File: src/rtl/twos_comp_in.sv
// twos_comp_in: keypad BCD digit/sign entry to sign-magnitude, committed as int16 two's complement.
// Optional TWOS_COMP_IN_ECHO_EN adds o_echo, a registered live view of the pending entry.
package twos_comp_in_pkg;
  typedef enum logic [1:0] {OFF = 2'd0, TEN = 2'd1} segment_e;
endpackage

module twos_comp_in
  import twos_comp_in_pkg::*;
#(
  parameter int MAX_DIGITS = 5
) (
  input  logic        i_clk,
  input  logic        i_rst_n,
  input  logic [3:0]  i_digit,
  input  logic        i_digit_valid,
  input  logic        i_sign_key,
  input  logic        i_enter,
  input  logic        i_clear,
  output logic [15:0] o_data,
  output logic        o_valid,
  output logic        o_ready,
  output logic        o_overflow,
  output logic [2:0]  o_digits,
  output segment_e    o_sign
`ifdef TWOS_COMP_IN_ECHO_EN
  ,
  output logic [15:0] o_echo
`endif
);
  typedef enum logic [1:0] {S_IDLE, S_ENTRY, S_CONV} state_e;
  state_e      state_q, state_d;
  logic [15:0] mag_q, mag_d, data_q, data_d;
  logic        neg_q, neg_d, valid_q, valid_d, ovf_q, ovf_d;
  logic [2:0]  digits_q, digits_d;
  logic [19:0] new_w, limit_w;
  logic        accept_w;
  assign new_w    = {4'd0, mag_q} * 20'd10 + {16'd0, i_digit};
  assign limit_w  = neg_q ? 20'd32768 : 20'd32767;
  assign accept_w = new_w <= limit_w && digits_q < 3'(MAX_DIGITS);
  always_comb begin
    state_d  = state_q;
    mag_d    = mag_q;
    neg_d    = neg_q;
    data_d   = data_q;
    ovf_d    = ovf_q;
    digits_d = digits_q;
    valid_d  = 1'b0;
    if (state_q == S_CONV) begin
      data_d   = neg_q ? ~mag_q + 16'd1 : mag_q;
      valid_d  = 1'b1;
      state_d  = S_IDLE;
      mag_d    = '0;
      neg_d    = 1'b0;
      ovf_d    = 1'b0;
      digits_d = '0;
    end else if (i_clear) begin
      state_d  = S_IDLE;
      mag_d    = '0;
      neg_d    = 1'b0;
      ovf_d    = 1'b0;
      digits_d = '0;
    end else if (i_enter) begin
      state_d = S_CONV;
    end else if (i_sign_key) begin
      state_d = S_ENTRY;
      neg_d   = !neg_q;
      // -32768 has no positive counterpart: clamp when flipping back
      if (neg_q && mag_q == 16'h8000) begin
        mag_d = 16'h7FFF;
        ovf_d = 1'b1;
      end
    end else if (i_digit_valid && i_digit <= 4'd9) begin
      state_d = S_ENTRY;
      if (accept_w) begin
        mag_d    = new_w[15:0];
        digits_d = (mag_q == '0 && i_digit == 4'd0) ? digits_q : digits_q + 3'd1;
      end else begin
        ovf_d = 1'b1;
      end
    end
  end
  always_ff @(posedge i_clk) begin
    if (!i_rst_n) begin
      state_q  <= S_IDLE;
      mag_q    <= '0;
      neg_q    <= 1'b0;
      data_q   <= '0;
      valid_q  <= 1'b0;
      ovf_q    <= 1'b0;
      digits_q <= '0;
    end else begin
      state_q  <= state_d;
      mag_q    <= mag_d;
      neg_q    <= neg_d;
      data_q   <= data_d;
      valid_q  <= valid_d;
      ovf_q    <= ovf_d;
      digits_q <= digits_d;
    end
  end
  assign o_data     = data_q;
  assign o_valid    = valid_q;
  assign o_ready    = state_q != S_CONV;
  assign o_overflow = ovf_q;
  assign o_digits   = digits_q;
  assign o_sign     = neg_q ? TEN : OFF;
`ifdef TWOS_COMP_IN_ECHO_EN
  logic [15:0] echo_q;
  always_ff @(posedge i_clk) begin
    if (!i_rst_n) echo_q <= '0;
    else echo_q <= neg_d ? ~mag_d + 16'd1 : mag_d;
  end
  assign o_echo = echo_q;
`endif
endmodule

File: config.mk
export PLATFORM = ihp-sg13g2
export DESIGN_NAME = twos_comp_in
export DESIGN_NICKNAME = d
export VERILOG_FILES = /design/src/rtl/twos_comp_in.sv
export SDC_FILE = /design/constraint.sdc
export NUM_CORES = 1
export LEC_CHECK = 0
export BUFFER_PORTS_ARGS = -buffer_cell sg13g2_buf_2
export CORE_MARGIN = 20
export CORE_UTILIZATION = 57
export CTS_CLUSTER_SIZE = 7
export DETAILED_ROUTE_END_ITERATION = 7
export MAX_ROUTING_LAYER = Metal4
export PLACE_DENSITY_LB_ADDON = 0.1
export SLEW_MARGIN = 20
export SYNTH_ARGS = -nofsm -noshare
export SYNTH_HDL_FRONTEND = slang
export SYNTH_SLANG_ARGS = --single-unit
File: constraint.sdc
create_clock -name i_clk -period 2.15 [get_ports i_clk]
set_clock_uncertainty 0.1 [all_clocks]
set_input_delay 0.215 -clock i_clk [delete_from_list [all_inputs] [get_ports i_clk]]
set_output_delay 0.215 -clock i_clk [all_outputs]
set_load 0.02 [all_outputs]
File: ihp-sg13g2_excerpts/config.mk
# Excerpt of ihp-sg13g2/config.mk
# The design's config.mk overrides what is set with ?=.
export DONT_USE_CELLS += \
sg13g2_lgcp_1 \
sg13g2_sighold \
sg13g2_slgcp_1 \
sg13g2_dfrbp_2
export IO_PLACER_V ?= Metal2
export IO_PLACER_H ?= Metal3
export MIN_ROUTING_LAYER    ?= Metal2
export MAX_ROUTING_LAYER    ?= Metal5
File: ihp-sg13g2_excerpts/tech.lef
# Excerpt of ihp-sg13g2/lef/sg13g2_tech.lef
LAYER Metal2
  TYPE ROUTING ;
  DIRECTION VERTICAL ;
  PITCH 0.48 ;
  WIDTH 0.20 ;
END Metal2
LAYER Metal3
  TYPE ROUTING ;
  DIRECTION HORIZONTAL ;
  PITCH 0.42 ;
  WIDTH 0.20 ;
END Metal3
LAYER Metal4
  TYPE ROUTING ;
  DIRECTION VERTICAL ;
  PITCH 0.48 ;
  WIDTH 0.20 ;
END Metal4
LAYER Metal5
  TYPE ROUTING ;
  DIRECTION HORIZONTAL ;
  PITCH 0.42 ;
  WIDTH 0.20 ;
END Metal5
# Excerpt of ihp-sg13g2/lef/sg13g2_stdcell.lef
SITE CoreSite
  CLASS CORE ;
  SIZE 0.48 BY 3.78 ;
END CoreSite
File: ihp-sg13g2_excerpts/setRC.tcl
# Excerpt of ihp-sg13g2/setRC.tcl
# Resistance in kohm and capacitance in pF, per um of wire. Final timing uses extracted values instead.
set_layer_rc -layer Metal2 -resistance 2.53519E-03 -capacitance 1.69121E-04
set_layer_rc -layer Metal3 -resistance 1.54329E-03 -capacitance 1.82832E-04
set_layer_rc -layer Metal4 -resistance 6.31424E-04 -capacitance 1.66454E-04
set_layer_rc -layer Metal5 -resistance 6.84051E-04 -capacitance 8.57431E-05
set_wire_rc -signal -resistance 2.07259E-03 -capacitance 1.73072E-04
set_wire_rc -clock -resistance 2.48603E-03 -capacitance 1.44812E-04
File: ihp-sg13g2_excerpts/cells.lib
/* Excerpt of the cell library that the flow read, with its values unchanged. It holds, for a
   selection of cell families, the type with the most total area after synthesis of run 1. It also
   covers part of the worst setup path after layout of run 1. Some of that path's arcs have their
   delay table, with only the index points near the path's slews and loads. Of an arc's conditions,
   only those that set its delay on the path are kept. Other cells, attributes and tables are
   omitted. */
/* ihp-sg13g2/lib/sg13g2_stdcell_typ_1p20V_25C.lib */
library (sg13g2_stdcell_typ_1p20V_25C) {
  delay_model : table_lookup;
  capacitive_load_unit (1,pf);
  leakage_power_unit : "1pW";
  time_unit : "1ns";
  voltage_unit : "1V";
  input_threshold_pct_fall : 50;
  input_threshold_pct_rise : 50;
  nom_temperature : 25;
  nom_voltage : 1.2;
  output_threshold_pct_fall : 50;
  output_threshold_pct_rise : 50;
  slew_lower_threshold_pct_fall : 20;
  slew_lower_threshold_pct_rise : 20;
  slew_upper_threshold_pct_fall : 80;
  slew_upper_threshold_pct_rise : 80;
  operating_conditions (sg13g2_stdcell_typ_1p20V_25C) {
    process : 1;
    temperature : 25;
    voltage : 1.2;
  }
  lu_table_template (TIMING_DELAY_7x7ds1) {
    variable_1 : input_net_transition;
    variable_2 : total_output_net_capacitance;
  }
  cell (sg13g2_a21oi_1) {
    area : 9.072;
    cell_leakage_power : 114.477;
    pin (Y) {
      direction : "output";
      function : "!((A1*A2)+B1)";
      max_capacitance : 0.3;
    }
    pin (A1) {
      direction : "input";
      capacitance : 0.00301392;
    }
    pin (A2) {
      direction : "input";
      capacitance : 0.00304949;
    }
    pin (B1) {
      direction : "input";
      capacitance : 0.00287829;
    }
  }
  cell (sg13g2_a221oi_1) {
    area : 14.5152;
    pin (Y) {
      direction : "output";
      function : "!((A1*A2)+(B1*B2)+C1)";
      max_capacitance : 0.3;
      timing () {
        related_pin : "B2";
        timing_sense : negative_unate;
        timing_type : combinational;
        when : "(A1 * !A2 * B1 * !C1)";
        cell_rise (TIMING_DELAY_7x7ds1) {
          index_1 ("0.0186, 0.0966");
          index_2 ("0.001, 0.0234");
          values ( \
            "0.107336, 0.3069", \
            "0.136267, 0.33759" \
          );
        }
      }
    }
    pin (A1) {
      direction : "input";
      capacitance : 0.00296655;
    }
    pin (A2) {
      direction : "input";
      capacitance : 0.00300247;
    }
    pin (B1) {
      direction : "input";
      capacitance : 0.00292453;
    }
    pin (B2) {
      direction : "input";
      capacitance : 0.00302059;
    }
    pin (C1) {
      direction : "input";
      capacitance : 0.0028559;
    }
  }
  cell (sg13g2_and2_2) {
    area : 10.8864;
    pin (X) {
      direction : "output";
      function : "(A*B)";
      max_capacitance : 0.6;
      timing () {
        related_pin : "A";
        timing_sense : positive_unate;
        timing_type : combinational;
        cell_rise (TIMING_DELAY_7x7ds1) {
          index_1 ("0.0186, 0.0966, 0.174");
          index_2 ("0.001, 0.0468, 0.078");
          values ( \
            "0.0820807, 0.159907, 0.203916", \
            "0.118442, 0.19711, 0.241118", \
            "0.144467, 0.225039, 0.269157" \
          );
        }
      }
    }
    pin (A) {
      direction : "input";
      capacitance : 0.00253864;
    }
    pin (B) {
      direction : "input";
      capacitance : 0.00255322;
    }
  }
  cell (sg13g2_dfrbpq_1) {
    area : 48.9888;
    cell_leakage_power : 510.516;
    pin (Q) {
      direction : "output";
      function : "IQ";
      max_capacitance : 0.3;
    }
    pin (CLK) {
      direction : "input";
      capacitance : 0.00276968;
    }
    pin (D) {
      direction : "input";
      capacitance : 0.00141962;
    }
    pin (RESET_B) {
      direction : "input";
      capacitance : 0.00508666;
    }
    ff (IQ,IQN) {
      clear : "RESET_B'";
      clocked_on : "CLK";
      next_state : "D";
    }
  }
  cell (sg13g2_nand4_1) {
    area : 10.8864;
    pin (Y) {
      direction : "output";
      function : "!(A*B*C*D)";
      max_capacitance : 0.3;
      timing () {
        related_pin : "A";
        timing_sense : negative_unate;
        timing_type : combinational;
        cell_fall (TIMING_DELAY_7x7ds1) {
          index_1 ("0.0186, 0.0966");
          index_2 ("0.001, 0.0234, 0.039");
          values ( \
            "0.0571422, 0.23621, 0.358715", \
            "0.0832838, 0.269501, 0.392465" \
          );
        }
      }
    }
    pin (A) {
      direction : "input";
      capacitance : 0.00287103;
    }
    pin (B) {
      direction : "input";
      capacitance : 0.00301034;
    }
    pin (C) {
      direction : "input";
      capacitance : 0.00302907;
    }
    pin (D) {
      direction : "input";
      capacitance : 0.00299934;
    }
  }
  cell (sg13g2_nor2_1) {
    area : 7.2576;
    cell_leakage_power : 82.9235;
    pin (Y) {
      direction : "output";
      function : "!(A+B)";
      max_capacitance : 0.3;
    }
    pin (A) {
      direction : "input";
      capacitance : 0.00304068;
    }
    pin (B) {
      direction : "input";
      capacitance : 0.00291906;
    }
  }
  cell (sg13g2_nor4_2) {
    area : 21.7728;
    pin (Y) {
      direction : "output";
      function : "!(A+B+C+D)";
      max_capacitance : 0.6;
      timing () {
        related_pin : "B";
        timing_sense : negative_unate;
        timing_type : combinational;
        cell_rise (TIMING_DELAY_7x7ds1) {
          index_1 ("0.0186, 0.0966");
          index_2 ("0.001, 0.0468");
          values ( \
            "0.106402, 0.381209", \
            "0.131772, 0.407908" \
          );
        }
      }
    }
    pin (A) {
      direction : "input";
      capacitance : 0.00575888;
    }
    pin (B) {
      direction : "input";
      capacitance : 0.00571716;
    }
    pin (C) {
      direction : "input";
      capacitance : 0.00567206;
    }
    pin (D) {
      direction : "input";
      capacitance : 0.00553397;
    }
  }
  cell (sg13g2_o21ai_1) {
    area : 9.072;
    cell_leakage_power : 126.64;
    pin (Y) {
      direction : "output";
      function : "!((A1+A2)*B1)";
      max_capacitance : 0.3;
    }
    pin (A1) {
      direction : "input";
      capacitance : 0.00337155;
    }
    pin (A2) {
      direction : "input";
      capacitance : 0.0033406;
    }
    pin (B1) {
      direction : "input";
      capacitance : 0.00320963;
    }
  }
  cell (sg13g2_xnor2_1) {
    area : 14.5152;
    cell_leakage_power : 194.767;
    pin (Y) {
      direction : "output";
      function : "!(A^B)";
      max_capacitance : 0.3;
    }
    pin (A) {
      direction : "input";
      capacitance : 0.00562179;
    }
    pin (B) {
      direction : "input";
      capacitance : 0.00508831;
    }
  }
}
The excerpt's cells in the synthesized netlist of run 1
instances and area
  cell type                      count  area (µm²)
  dfrbpq_1                       40     1959.6
  xnor2_1                        51     740.3
  nor2_1                         64     464.5
  a21oi_1                        47     426.4
  a221oi_1                       27     391.9
  o21ai_1                        36     326.6
  nand4_1                        7      76.2
  nor4_2                         3      65.3
  and2_2                         1      10.9
  types not in the excerpt (27)  291    3033.6
  all cells                      567    7495.2

Slew, load and delay along the final worst setup path of run 1
With extracted wires. A load is pins plus wire; the timer also models wire resistance, so a delay can differ from the table's value at that load.

start of the path
  kind = flip-flop to flip-flop
  clock arrival at the launching flip-flop = 0.2203 ns

arcs
  cell type  arc     transitions  input wire delay (ns)  input transition (ns)  fanout  load (pF)  arc delay (ns)
  dfrbpq_2   CLK->Q  rise->rise   0.0000                 0.0390                 7       0.0332     0.2273
  and2_2     A->X    rise->rise   0.0006                 0.0780                 2       0.0077     0.1212
  buf_1      A->X    rise->rise   0.0000                 0.0357                 2       0.0178     0.1061
  xnor2_1    B->Y    rise->rise   0.0001                 0.0800                 2       0.0151     0.1567
  a21o_1     A2->X   rise->rise   0.0003                 0.1560                 4       0.0240     0.2097
  buf_2      A->X    rise->rise   0.0006                 0.1068                 1       0.0082     0.1079
  a21oi_2    A1->Y   rise->fall   0.0001                 0.0317                 1       0.0120     0.0647
  xnor2_1    A->Y    fall->rise   0.0003                 0.0568                 2       0.0124     0.1364
  buf_1      A->X    rise->rise   0.0001                 0.1457                 1       0.0064     0.1122
  nand4_1    A->Y    rise->fall   0.0001                 0.0392                 2       0.0122     0.1542
  buf_1      A->X    fall->fall   0.0003                 0.1652                 1       0.0087     0.1230
  nor4_2     B->Y    fall->rise   0.0002                 0.0399                 1       0.0108     0.1721
  a221oi_1   B2->Y   rise->fall   0.0002                 0.1546                 2       0.0117     0.1482
  buf_2      A->X    fall->fall   0.0001                 0.1117                 2       0.0060     0.1089
  and2_2     B->X    fall->fall   0.0000                 0.0259                 2       0.0219     0.1076
  buf_8      A->X    fall->fall   0.0002                 0.0478                 8       0.0366     0.0893
  a221oi_1   B2->Y   fall->rise   0.0007                 0.0292                 1       0.0097     0.1884

end of the path
  arrival time = 2.5582 ns
  required time = 2.1074 ns
  setup slack = -0.4509 ns

==> metrics.md, run 1 <==
| Metric | Value |
|---|---|
| Power per Cell Area | `between 150 and 200 nW/um^2` |
| Worst path most repeated cell | `buf_1` |
| Largest net degree at the start of global routing | `9` |
| Global-route wire length before repair | `27180 um` |
| Largest family of logic cells by synthesized area | `simple AND/OR/NAND/NOR gates` |
| Cell Int Power | `0.001245 W` |
| Iteration-0 DRC Markers | `484` |
| Drc violations | `0` |
| Die ar. | `23920 um^2` |
| CP max FO | `8` |
| Post-route cell area | `9469 um^2` |
| Syn Inst Count | `around 570` |
| Flop pwr share | `0.669` |
| Ports | `34` |
| Setup crit end kind | `register` |
| Synth Flop Type | `dfrbpq_1` |
| Critical path class | `register to register` |
| Metal3 Use GR | `0.1406` |
| WP buf/inv | `6` |
| GRT busiest layer | `Metal2` |
| # diodes | `0` |
| Clk pin slew, worst setup/hold paths | `0.04 ns` |
| Failing checks | `negative setup slack` |
| Worst R2R Setup Slack | `-0.45 ns` |
| Cell depth of the worst setup path | `16` |
| Mean post-synth cell area | `about 13 um^2` |
| Slew HR | `0.8737` |
| Clock sink count | `40` |
| Remaining global-route overflow | `0` |
| Fin crit share | `1.210` |
| Final HPWL DP | `13010 um` |
| Layout area overhead | `26.34%` |
| Placed Area | `8664 um^2` |
| Peak VDD IR | `around 0.0046 V` |
| YS warnings | `1` |
| Post-synthesis xor/xnor area fraction | `0.1220` |
| Drt wl/cell | `21.98 um` |
| Share of total power in combinational logic | `0.119` |
| Share of layout cells above drive strength 1 | `0.1576` |
| Fmax | `384.5 MHz` |
| Metal4 wire length | `around 1500 um` |
| Leakage | `242.1 nW` |
| CTS root buf | `buf_4` |
| Synthesized cell area | `7495 um^2` |
| Fin. max-slew vios | `0` |
| FF-to-FF End | `mag_q[11]$_SDFFE_PP0P_` |
| H-tree Lvls | `3` |
| Worst hold slack | `about 0.05 ns` |
| Sequential area share after synthesis | `0.2614` |
| DR pass1 iterations | `4` |
| Startpoint types | `register` |
| Final Util | `0.7562` |
| Mux contribution to synthesized area | `0.01452` |
| FP Rows | `29` |
| Max clock buf depth | `2` |
| Power consumption | `0.001528 W` |
| Crit path largest cell delay | `0.23 ns` |
| GPL Wtd Cong | `0.6002` |
| Final net count | `818` |
| Setup violations, final | `20` |
| Compound-Gate Fraction of Synth Area | `0.1861` |
| Tmin final | `between 2 and 3 ns` |
| Max-fanout violation count | `0` |
| Metal4 Usage GRT | `0.006340` |
| Total track usage | `0.1331` |
| Vias in the first global route | `around 4.6k` |
| ANT nets after route | `0` |
| Initial antenna violation count | `0` |
| I/O Buffers | `32` |
| Initial Util | `0.5985` |
| Post-synthesis sequential element count | `40` |
| Simple-Gate Fraction of Synth Area | `0.2929` |
| Worst Tran Pin Value | `0.3168 ns` |
| Tap cells | `0` |
| Cells on Worst Hold Path | `2` |
| Maxcap violations | `0` |
| CP Data Arrival Time | `approximately 2.6 ns` |
| Outcome | `finished with violations` |
| Via density | `6.037` |
| CTS Hold Bufs | `0` |
| NetSw | `0.0002830 W` |
| Post-synth cell types | `36` |
| Worst hold endpoint | `o_data[0]$_SDFFE_PN0P_` |
| Die Height | `154.7 um` |
| CORE AREA | `12520 um^2` |
| WL final | `17710 um` |
| WL Metal3 | `7048 um` |
| Metal2 usage | `0.2501` |
| Clock power share | `0.212` |
| Register-to-Register Path Depth | `16` |
| CP top delay family | `buffers and inverters` |
| Hold path startpoint | `i_rst_n` |
| Filler cell count | `around 610` |
| Cts bufs inserted | `9` |
| Clock Latency Late Sink | `0.23 ns` |
| Hold Crit Class | `input pin to register` |
| WP data required | `roughly 2.1 ns` |
| Cells along the critical path | `and2_2, buf_1, xnor2_1, a21o_1, buf_2, a21oi_2, xnor2_1, buf_1, nand4_1, buf_1, nor4_2, a221oi_1, buf_2, and2_2, buf_8, a221oi_1` |
| CTS tree | `built` |
| Switching share of total power | `0.1852` |
| Vias | `between 4k and 5k` |
| Crit-path slowest cell | `dfrbpq_2` |
| Final hold violation count | `0` |
| RSZ-0062 raised after global routing | `yes` |
| RR Startpoint | `mag_q[3]$_SDFFE_PP0P_` |
| Worst setup margin | `-0.4509 ns` |
| DRT Metal2 WL | `9132 um` |
| Die width | `154.7 um` |
==> power groups by stage <==
stage / Sequential [W] / Clock (W) / Combinational (W)
floorplan: 0.00103 / 0 / 0.000118
global placement: 0.00103 / 0 / 0.000157
detailed placement: 0.00103 / 0 / 0.000161
CTS: 0.00102 / 0.000337 / 0.000171
global route: 0.00102 / 0.000366 / 0.000199
finish: 0.00102 / 0.000324 / 0.000183
==> per-layer routing <==
layer,vias to the layer above,part of all wire
Metal5,-,0
Metal4,0,0.087
Metal3,258,0.40
Metal2,2191,0.52
Metal1,2417,-
==> cells by family (layout without fill, tap and decap cells) <==
family	after synthesis	after routing
simple gates	241	241
compound gates	130	130
buf+inv	85	285
xor+xnor	63	63
flops	40	40
mux	6	6
other cells	2	41
==> placed cells by master, fill, tap and decap left out, types with 19 or more instances in the layout <==
cell type  synthesis  final
a21oi_1           47     41
a221oi_1          27     27
buf_1             25    163
buf_2              8     66
dfrbpq_1          40     32
inv_1             29     28
nand2_1           30     30
nand3_1           19     19
nor2_1            64     64
nor3_1            25     22
o21ai_1           36     36
tiehi              1     40
xnor2_1           51     51
==> cell type report <==
class	instances	area (um^2)	share of cell area
Multi-Input combinational cell	440	4752	0.5018
Tie cell	41	297.6	0.03142
Inverter	29	163.3	0.01724
Sequential cell	40	1974	0.2085
Timing Repair Buffer	247	2152	0.2272
Clock buffer	9	130.6	0.01380
==> sequential cells by signal (all words and copies together), names as in the netlist <==
register	count
neg_q	1
state_q	2
o_data	16
mag_q	16
o_overflow	1
o_valid	1
o_digits	3
==> through the flow <==
| step | std cells | setup WS [ns] | TNS, ns |
|---|---|---|---|
| 6_report | 806 | -0.4509 | -6.561 |
| 5_1_grt | 806 | -0.5866 | -9.596 |
| 4_1_cts | 786 | -0.1151 | -1.155 |
| 3_5_place_dp | 741 | -0.1968 | -2.740 |
| 3_3_place_gp | 741 | -0.1849 | -1.671 |
| 2_1_floorplan | 606 | 0.05258 | 0 |
==> synthesized netlist by cell type, types with 4 or more instances <==
master | number | share of area
a221oi_1 | 27 | 0.052
dfrbpq_1 | 40 | 0.26
o21ai_1 | 36 | 0.044
nand4_1 | 7 | 0.010
inv_1 | 29 | 0.021
buf_8 | 11 | 0.035
and3_1 | 4 | 0.0068
mux2_1 | 6 | 0.015
nor4_1 | 11 | 0.016
or2_1 | 13 | 0.016
nor3_1 | 25 | 0.030
or4_1 | 5 | 0.0097
xor2_1 | 12 | 0.023
buf_1 | 25 | 0.024
nor2_1 | 64 | 0.062
xnor2_1 | 51 | 0.099
and2_1 | 18 | 0.022
a21oi_1 | 47 | 0.057
buf_2 | 8 | 0.0097
a21o_1 | 16 | 0.027
buf_4 | 10 | 0.019
or3_1 | 8 | 0.014
nor2b_1 | 10 | 0.012
nand3b_1 | 5 | 0.0085
nand3_1 | 19 | 0.023
nand2b_1 | 14 | 0.017
nand2_1 | 30 | 0.029
==> how the worst max path moves through the flow <==
stage                           from                  endpoint  slack, ns
2_1_floorplan  mag_q[8]$_SDFFE_PP0P_  o_digits[1]$_SDFFE_PP0P_       0.05
6_report       mag_q[3]$_SDFFE_PP0P_    mag_q[11]$_SDFFE_PP0P_      -0.45
3_5_place_dp   mag_q[4]$_SDFFE_PP0P_     mag_q[1]$_SDFFE_PP0P_      -0.20
5_1_grt        mag_q[4]$_SDFFE_PP0P_    mag_q[11]$_SDFFE_PP0P_      -0.59
3_3_place_gp   mag_q[4]$_SDFFE_PP0P_  o_digits[1]$_SDFFE_PP0P_      -0.18
4_1_cts        mag_q[5]$_SDFFE_PP0P_    mag_q[11]$_SDFFE_PP0P_      -0.12
==> worst reg2reg max path, stage delays in order, from the launching register on <==
cell,delay [ns]
dfrbpq_2,0.23
and2_2,0.12
buf_1,0.11
xnor2_1,0.16
a21o_1,0.21
buf_2,0.11
a21oi_2,0.06
xnor2_1,0.14
buf_1,0.11
nand4_1,0.15
buf_1,0.12
nor4_2,0.17
a221oi_1,0.15
buf_2,0.11
and2_2,0.11
buf_8,0.09
a221oi_1,0.19
==> repair_timing <==
action | CTS | global route
setup endpoints to repair | 20 | 20
pin swaps | 30 | 37
setup buffers | 38 | 26
hold endpoints to repair | 0 | 0
gates resized for setup | 27 | 22
No activity file was read; power rests on OpenSTA's default activity.
==> run 2: changes to the inputs <==
--- a/constraint.sdc
+++ b/constraint.sdc
@@ -3,3 +3,3 @@
 set_input_delay 0.215 -clock i_clk [delete_from_list [all_inputs] [get_ports i_clk]]
 set_output_delay 0.215 -clock i_clk [all_outputs]
-set_load 0.02 [all_outputs]
+set_load 0.01 [all_outputs]
==> metrics.md, run 2 (synthesis gave the netlist of run 1 again) <==
| Metric | Value |
|---|---|
| ANT nets after route | `0` |
| H-tree Lvls | `3` |
| Cts bufs inserted | `9` |
| GPL Wtd Cong | `around 0.61` |
| Hold path startpoint | `i_enter` |
| Tap cells | `0` |
| Outcome | `finished with violations` |
| Startpoint types | `register` |
| WL final | `17230 um` |
| Fin crit share | `1.106` |
| DRT Metal2 WL | `around 9400 um` |
| Global-route wire length before repair | `between 20000 and 30000 um` |
| Die Height | `154.7 um` |
| Largest net degree at the start of global routing | `9` |
| Via density | `5.988` |
| RR Startpoint | `mag_q[5]$_SDFFE_PP0P_` |
| Power per Cell Area | `164.6 nW/um^2` |
| Critical path class | `register to register` |
| CTS tree | `built` |
| Clock Latency Late Sink | `0.23 ns` |
| Commonest non-fill, non-tap cell in the layout | `buf_1` |
| Initial antenna violation count | `0` |
| Post-route cell area | `around 9300 um^2` |
| Power consumption | `0.001523 W` |
| Worst Tran Pin Value | `around 0.27 ns` |
| DR pass1 iterations | `4` |
| WL Metal3 | `just under 7000 um` |
| Area occupied by registers | `roughly 2000 um^2` |
| I/O Buffers | `32` |
| Fin. max-slew vios | `0` |
| Setup violations, final | `20` |
| Maxcap violations | `0` |
| Slew HR | `0.8909` |
| # diodes | `0` |
| Vias in the first global route | `about 4.6k` |
| Failing checks | `negative setup slack` |
| Max clock buf depth | `2` |
| CTS Hold Bufs | `0` |
| CP Launch Point | `mag_q[5]$_SDFFE_PP0P_` |
| DP Cell Count | `751` |
| Remaining global-route overflow | `0` |
| Ports | `34` |
| Cells on Worst Hold Path | `2` |
| Final net count | `791` |
| Share of layout cells above drive strength 1 | `0.1476` |
| Clock sink count | `40` |
| Hold Crit Class | `input pin to register` |
| CTS root buf | `buf_4` |
| Clk pin slew, worst setup/hold paths | `0.04 ns` |
| Most frequent cells in the layout | `142 x buf_1, 64 x nor2_1, 59 x buf_2` |
| Filler cell count | `626` |
| Area of the multi-input gates | `4723 um^2` |
| Worst setup margin | `-0.2282 ns` |
| Post-Layout Cell Count | `779` |
| Drc violations | `0` |
| Register-to-Register Path Depth | `14` |
| CP Data Arrival Time | `about 2.3 ns` |
| Total track usage | `0.1367` |
| Iteration-0 DRC Markers | `409` |
| Setup crit end kind | `register` |
| Fmax | `420.5 MHz` |
| Die ar. | `roughly 24000 um^2` |
| WP data required | `2.11 ns` |
| Leakage | `253.7 nW` |
| Die width | `154.7 um` |
| Metal4 wire length | `1131 um` |
| Final Util | `0.7388` |
| Tmin final | `2.378 ns` |
| Placed Area | `8762 um^2` |
| Final hold violation count | `0` |
| Drt wl/cell | `22.12 um` |
| Vias | `~4.7k` |
| CP max FO | `8` |
| CORE AREA | `12520 um^2` |
| Layout area overhead | `23.43%` |
| Initial Util | `0.5985` |
| Final HPWL DP | `13650 um` |
| FP Rows | `29` |
| Worst hold slack | `~0.044 ns` |
| Max-fanout violation count | `0` |
| Peak VDD IR | `about 0.0019 V` |
| RSZ-0062 raised after global routing | `yes` |
[run 2: changes by cell type in the layout (fill, tap and decap cells not counted), moves of 2 or more]
cell / before / now
buf_8: 12 / 14
buf_2: 66 / 59
a21oi_2: 7 / 3
a21oi_1: 41 / 45
buf_1: 163 / 142
[run 2: metal layers]
metal,vias up,global-route usage,part of all wire
Metal1,2361,-,-
Metal2,2086,0.2638,0.54
Metal5,-,-,0
Metal4,0,0.005379,0.066
Metal3,218,0.1398,0.39
[run 2: critical path, cell delays in order (launching register included)]
cell,delay [ns]
dfrbpq_2,0.22
buf_8,0.09
o21ai_1,0.13
a221oi_1,0.23
or2_2,0.15
nand3b_1,0.14
buf_1,0.13
and3_1,0.08
or4_1,0.23
nor3_1,0.11
a221oi_1,0.13
buf_1,0.10
and2_2,0.11
buf_8,0.09
a221oi_1,0.19
[run 2: repair_timing]
action / 4_1_cts / 5_1_grt
setup buffers: 13 / 7
pin swaps: 26 / 25
resized for setup: 26 / 12
setup endpoints to repair: 20 / 20
[run 2: cell type report]
| type | count | share of cell area |
|---|---|---|
| Clock buffer | 9 | 0.01412 |
| Inverter | 29 | 0.01706 |
| Tie cell | 41 | 0.03216 |
| Timing Repair Buffer | 220 | 0.2128 |
| Multi-Input combinational cell | 440 | 0.5105 |
| Sequential cell | 40 | 0.2134 |
[run 2: per-stage QoR]
| step | setup TNS (ns) | setup WS [ns] |
|---|---|---|
| 6_report | -3.374 | -0.2282 |
| 2_1_floorplan | 0 | 0.05258 |
| 4_1_cts | -1.624 | -0.1253 |
| 3_3_place_gp | -1.720 | -0.1605 |
| 3_5_place_dp | -3.347 | -0.2315 |
| 5_1_grt | -5.932 | -0.3466 |
[run 2: worst paths after layout]
kind | endpoint | slack [ns]
worst max-delay path | mag_q[9]$_SDFFE_PP0P_ | -0.23
worst min-delay path | state_q[0]$_SDFFE_PP0P_ | 0.04
worst max register to register | mag_q[9]$_SDFFE_PP0P_ | -0.23
worst min register to register | o_overflow$_SDFFE_PP0P_ | 0.20
[run 2: power breakdown]
| group | internal [W] | switching [W] |
|---|---|---|
| logic | 0.0000709 | 0.000102 |
| clock network | 0.000154 | 0.000174 |
| registers | 0.00102 | 0.00000655 |
| total | 0.00124 | 0.000283 |
==> run 3: changes to the inputs <==
==> constraint.sdc (replaced) <==
create_clock -name i_clk -period 2.15 [get_ports i_clk]
set_clock_uncertainty 0.1 [all_clocks]
set_input_delay 0.1075 -clock i_clk [delete_from_list [all_inputs] [get_ports i_clk]]
set_output_delay 0.1075 -clock i_clk [all_outputs]
set_load 0.01 [all_outputs]
==> metrics.md, run 3 (synthesis gave the netlist of run 1 again) <==
| Metric | Value |
|---|---|
| Outcome | `finished with violations` |
| Failing checks | `negative setup slack` |
| Ports | `34` |
| Die Height | `154.7 um` |
| WP data required | `2.11 ns` |
| Clk pin slew, worst setup/hold paths | `~0.05 ns` |
| Initial Util | `0.5985` |
| Metal4 Usage GRT | `0.003650` |
| Filler cell count | `between 600 and 700` |
| Fmax | `435.9 MHz` |
| Hold Crit Class | `input pin to register` |
| Metal3 Use GR | `0.1366` |
| Iteration-0 DRC Markers | `approximately 420` |
| Worst Tran Pin Value | `0.3468 ns` |
| Clock sink count | `40` |
| CORE AREA | `12520 um^2` |
| Via density | `5.908` |
| Total track usage | `0.1321` |
| Share of layout cells above drive strength 1 | `0.1533` |
| Drc violations | `0` |
| Most frequent cells in the layout | `142 x buf_1, 66 x buf_2, 63 x nor2_1` |
| Global-route wire length before repair | `26990 um` |
| Initial antenna violation count | `0` |
| Final hold violation count | `0` |
| ANT nets after route | `0` |
| Drt wl/cell | `21.42 um` |
| Metal2 usage | `0.2548` |
| Die width | `154.7 um` |
| I/O Buffers | `32` |
| GRT busiest layer | `Metal2` |
| Slew HR | `0.8617` |
| Vias | `4626` |
| RR Startpoint | `mag_q[4]$_SDFFE_PP0P_` |
| CTS tree | `built` |
| Final net count | `795` |
| Power consumption | `0.001530 W` |
| DR pass1 iterations | `4` |
| CP max FO | `8` |
| Tmin final | `2.294 ns` |
| Fin crit share | `1.067` |
| Clock Latency Late Sink | `roughly 0.22 ns` |
| Register-to-Register Path Depth | `13` |
| Fin. max-slew vios | `0` |
| Die ar. | `23920 um^2` |
| Post-Layout Cell Count | `783` |
| Critical Path End | `mag_q[12]$_SDFFE_PP0P_` |
| Remaining global-route overflow | `0` |
| CTS root buf | `buf_4` |
| Leakage | `about 250 nW` |
| FP Rows | `29` |
| Area occupied by registers | `1974 um^2` |
| Critical path class | `register to register` |
| Commonest non-fill, non-tap cell in the layout | `buf_1` |
| Startpoint types | `register` |
| RSZ-0062 raised after global routing | `yes` |
| H-tree Lvls | `3` |
| Max-fanout violation count | `0` |
| Area of the multi-input gates | `4736 um^2` |
| WL final | `about 17000 um` |
| Vias in the first global route | `4565` |
| Tap cells | `0` |
| Cts bufs inserted | `9` |
| Final HPWL DP | `around 13000 um` |
| Peak VDD IR | `0.002425 V` |
| CP Data Arrival Time | `2.26 ns` |
| # diodes | `0` |
| Largest net degree at the start of global routing | `9` |
| DP Cell Count | `735` |
| Worst setup margin | `-0.1439 ns` |
| Max clock buf depth | `2` |
| Setup violations, final | `20` |
| Layout area overhead | `23.48%` |
| Worst R2R Setup Slack | `-0.14 ns` |
| FF-to-FF End | `mag_q[12]$_SDFFE_PP0P_` |
| Power per Cell Area | `165.3 nW/um^2` |
| GPL Wtd Cong | `0.5905` |
| CP Launch Point | `mag_q[4]$_SDFFE_PP0P_` |
| Setup crit end kind | `register` |
| Maxcap violations | `0` |
## run 3: cell types whose count changed in the layout (fill, tap and decap cells not counted), sizes merged
cell,change
buf,+1
dlygate4sd3,+3
## run 3: area by class of cell
class,instances,share of cell area
Inverter,29,0.01725
Sequential cell,40,0.2133
Timing Repair Buffer,224,0.2115
Tie cell,41,0.03215
Clock buffer,9,0.01411
Multi-Input combinational cell,440,0.5117
## run 3: through the flow
step                      area, um^2  TNS [ns]    util  hold WS [ns]  worst slack, ns
after global routing            9255    -4.513  0.7391       0.03850          -0.2722
after floorplan                 7778         0       -       0.06622          0.05258
after global placement          8589    -1.206  0.6859        0.1693          -0.1500
final                           9255    -1.856  0.7391       0.05727          -0.1439
after CTS                       9141   -0.4649  0.7299       0.03892         -0.06531
after detailed placement        8589    -3.521  0.6859        0.1676          -0.2399
## run 3: power breakdown
| part | internal, W | switching, W |
|---|---|---|
| sequential | 0.00102 | 0.00000624 |
| clock | 0.000154 | 0.000176 |
| combinational | 0.0000753 | 0.000102 |
## run 3: repair_timing
action / 4_1_cts / 5_1_grt
hold buffers: 3 / 0
hold endpoints to repair: 7 / 0
resized for setup: 32 / 13
setup buffers: 30 / 10
setup endpoints to repair: 20 / 20
pin swaps: 41 / 40
## run 3: worst min path at each step
stage,to,from,slack (ns),depth (start not counted)
3_5_place_dp,state_q[0]$_SDFFE_PP0P_,i_enter,0.17,2
2_1_floorplan,state_q[0]$_SDFFE_PP0P_,i_enter,0.07,1
3_3_place_gp,state_q[0]$_SDFFE_PP0P_,i_enter,0.17,2
5_1_grt,o_overflow$_SDFFE_PP0P_,i_clear,0.04,3
4_1_cts,state_q[1]$_SDFFE_PP0P_,i_clear,0.04,3
6_report,o_overflow$_SDFFE_PP0P_,i_clear,0.06,3
## run 3: metal layers
layer	wire (um)	share of wire
Metal5	0	0
Metal4	961	0.057
Metal3	6799	0.41
Metal2	9008	0.54
## run 3: worst max-delay path, stage by stage, from the launching register on
cell	delay (ns)
dfrbpq_2	0.22
buf_1	0.10
buf_8	0.09
inv_2	0.06
a221oi_1	0.24
and2_2	0.19
a221oi_1	0.13
or4_1	0.27
nor4_2	0.15
a221oi_1	0.12
buf_1	0.10
and2_2	0.11
buf_8	0.09
a221oi_1	0.16
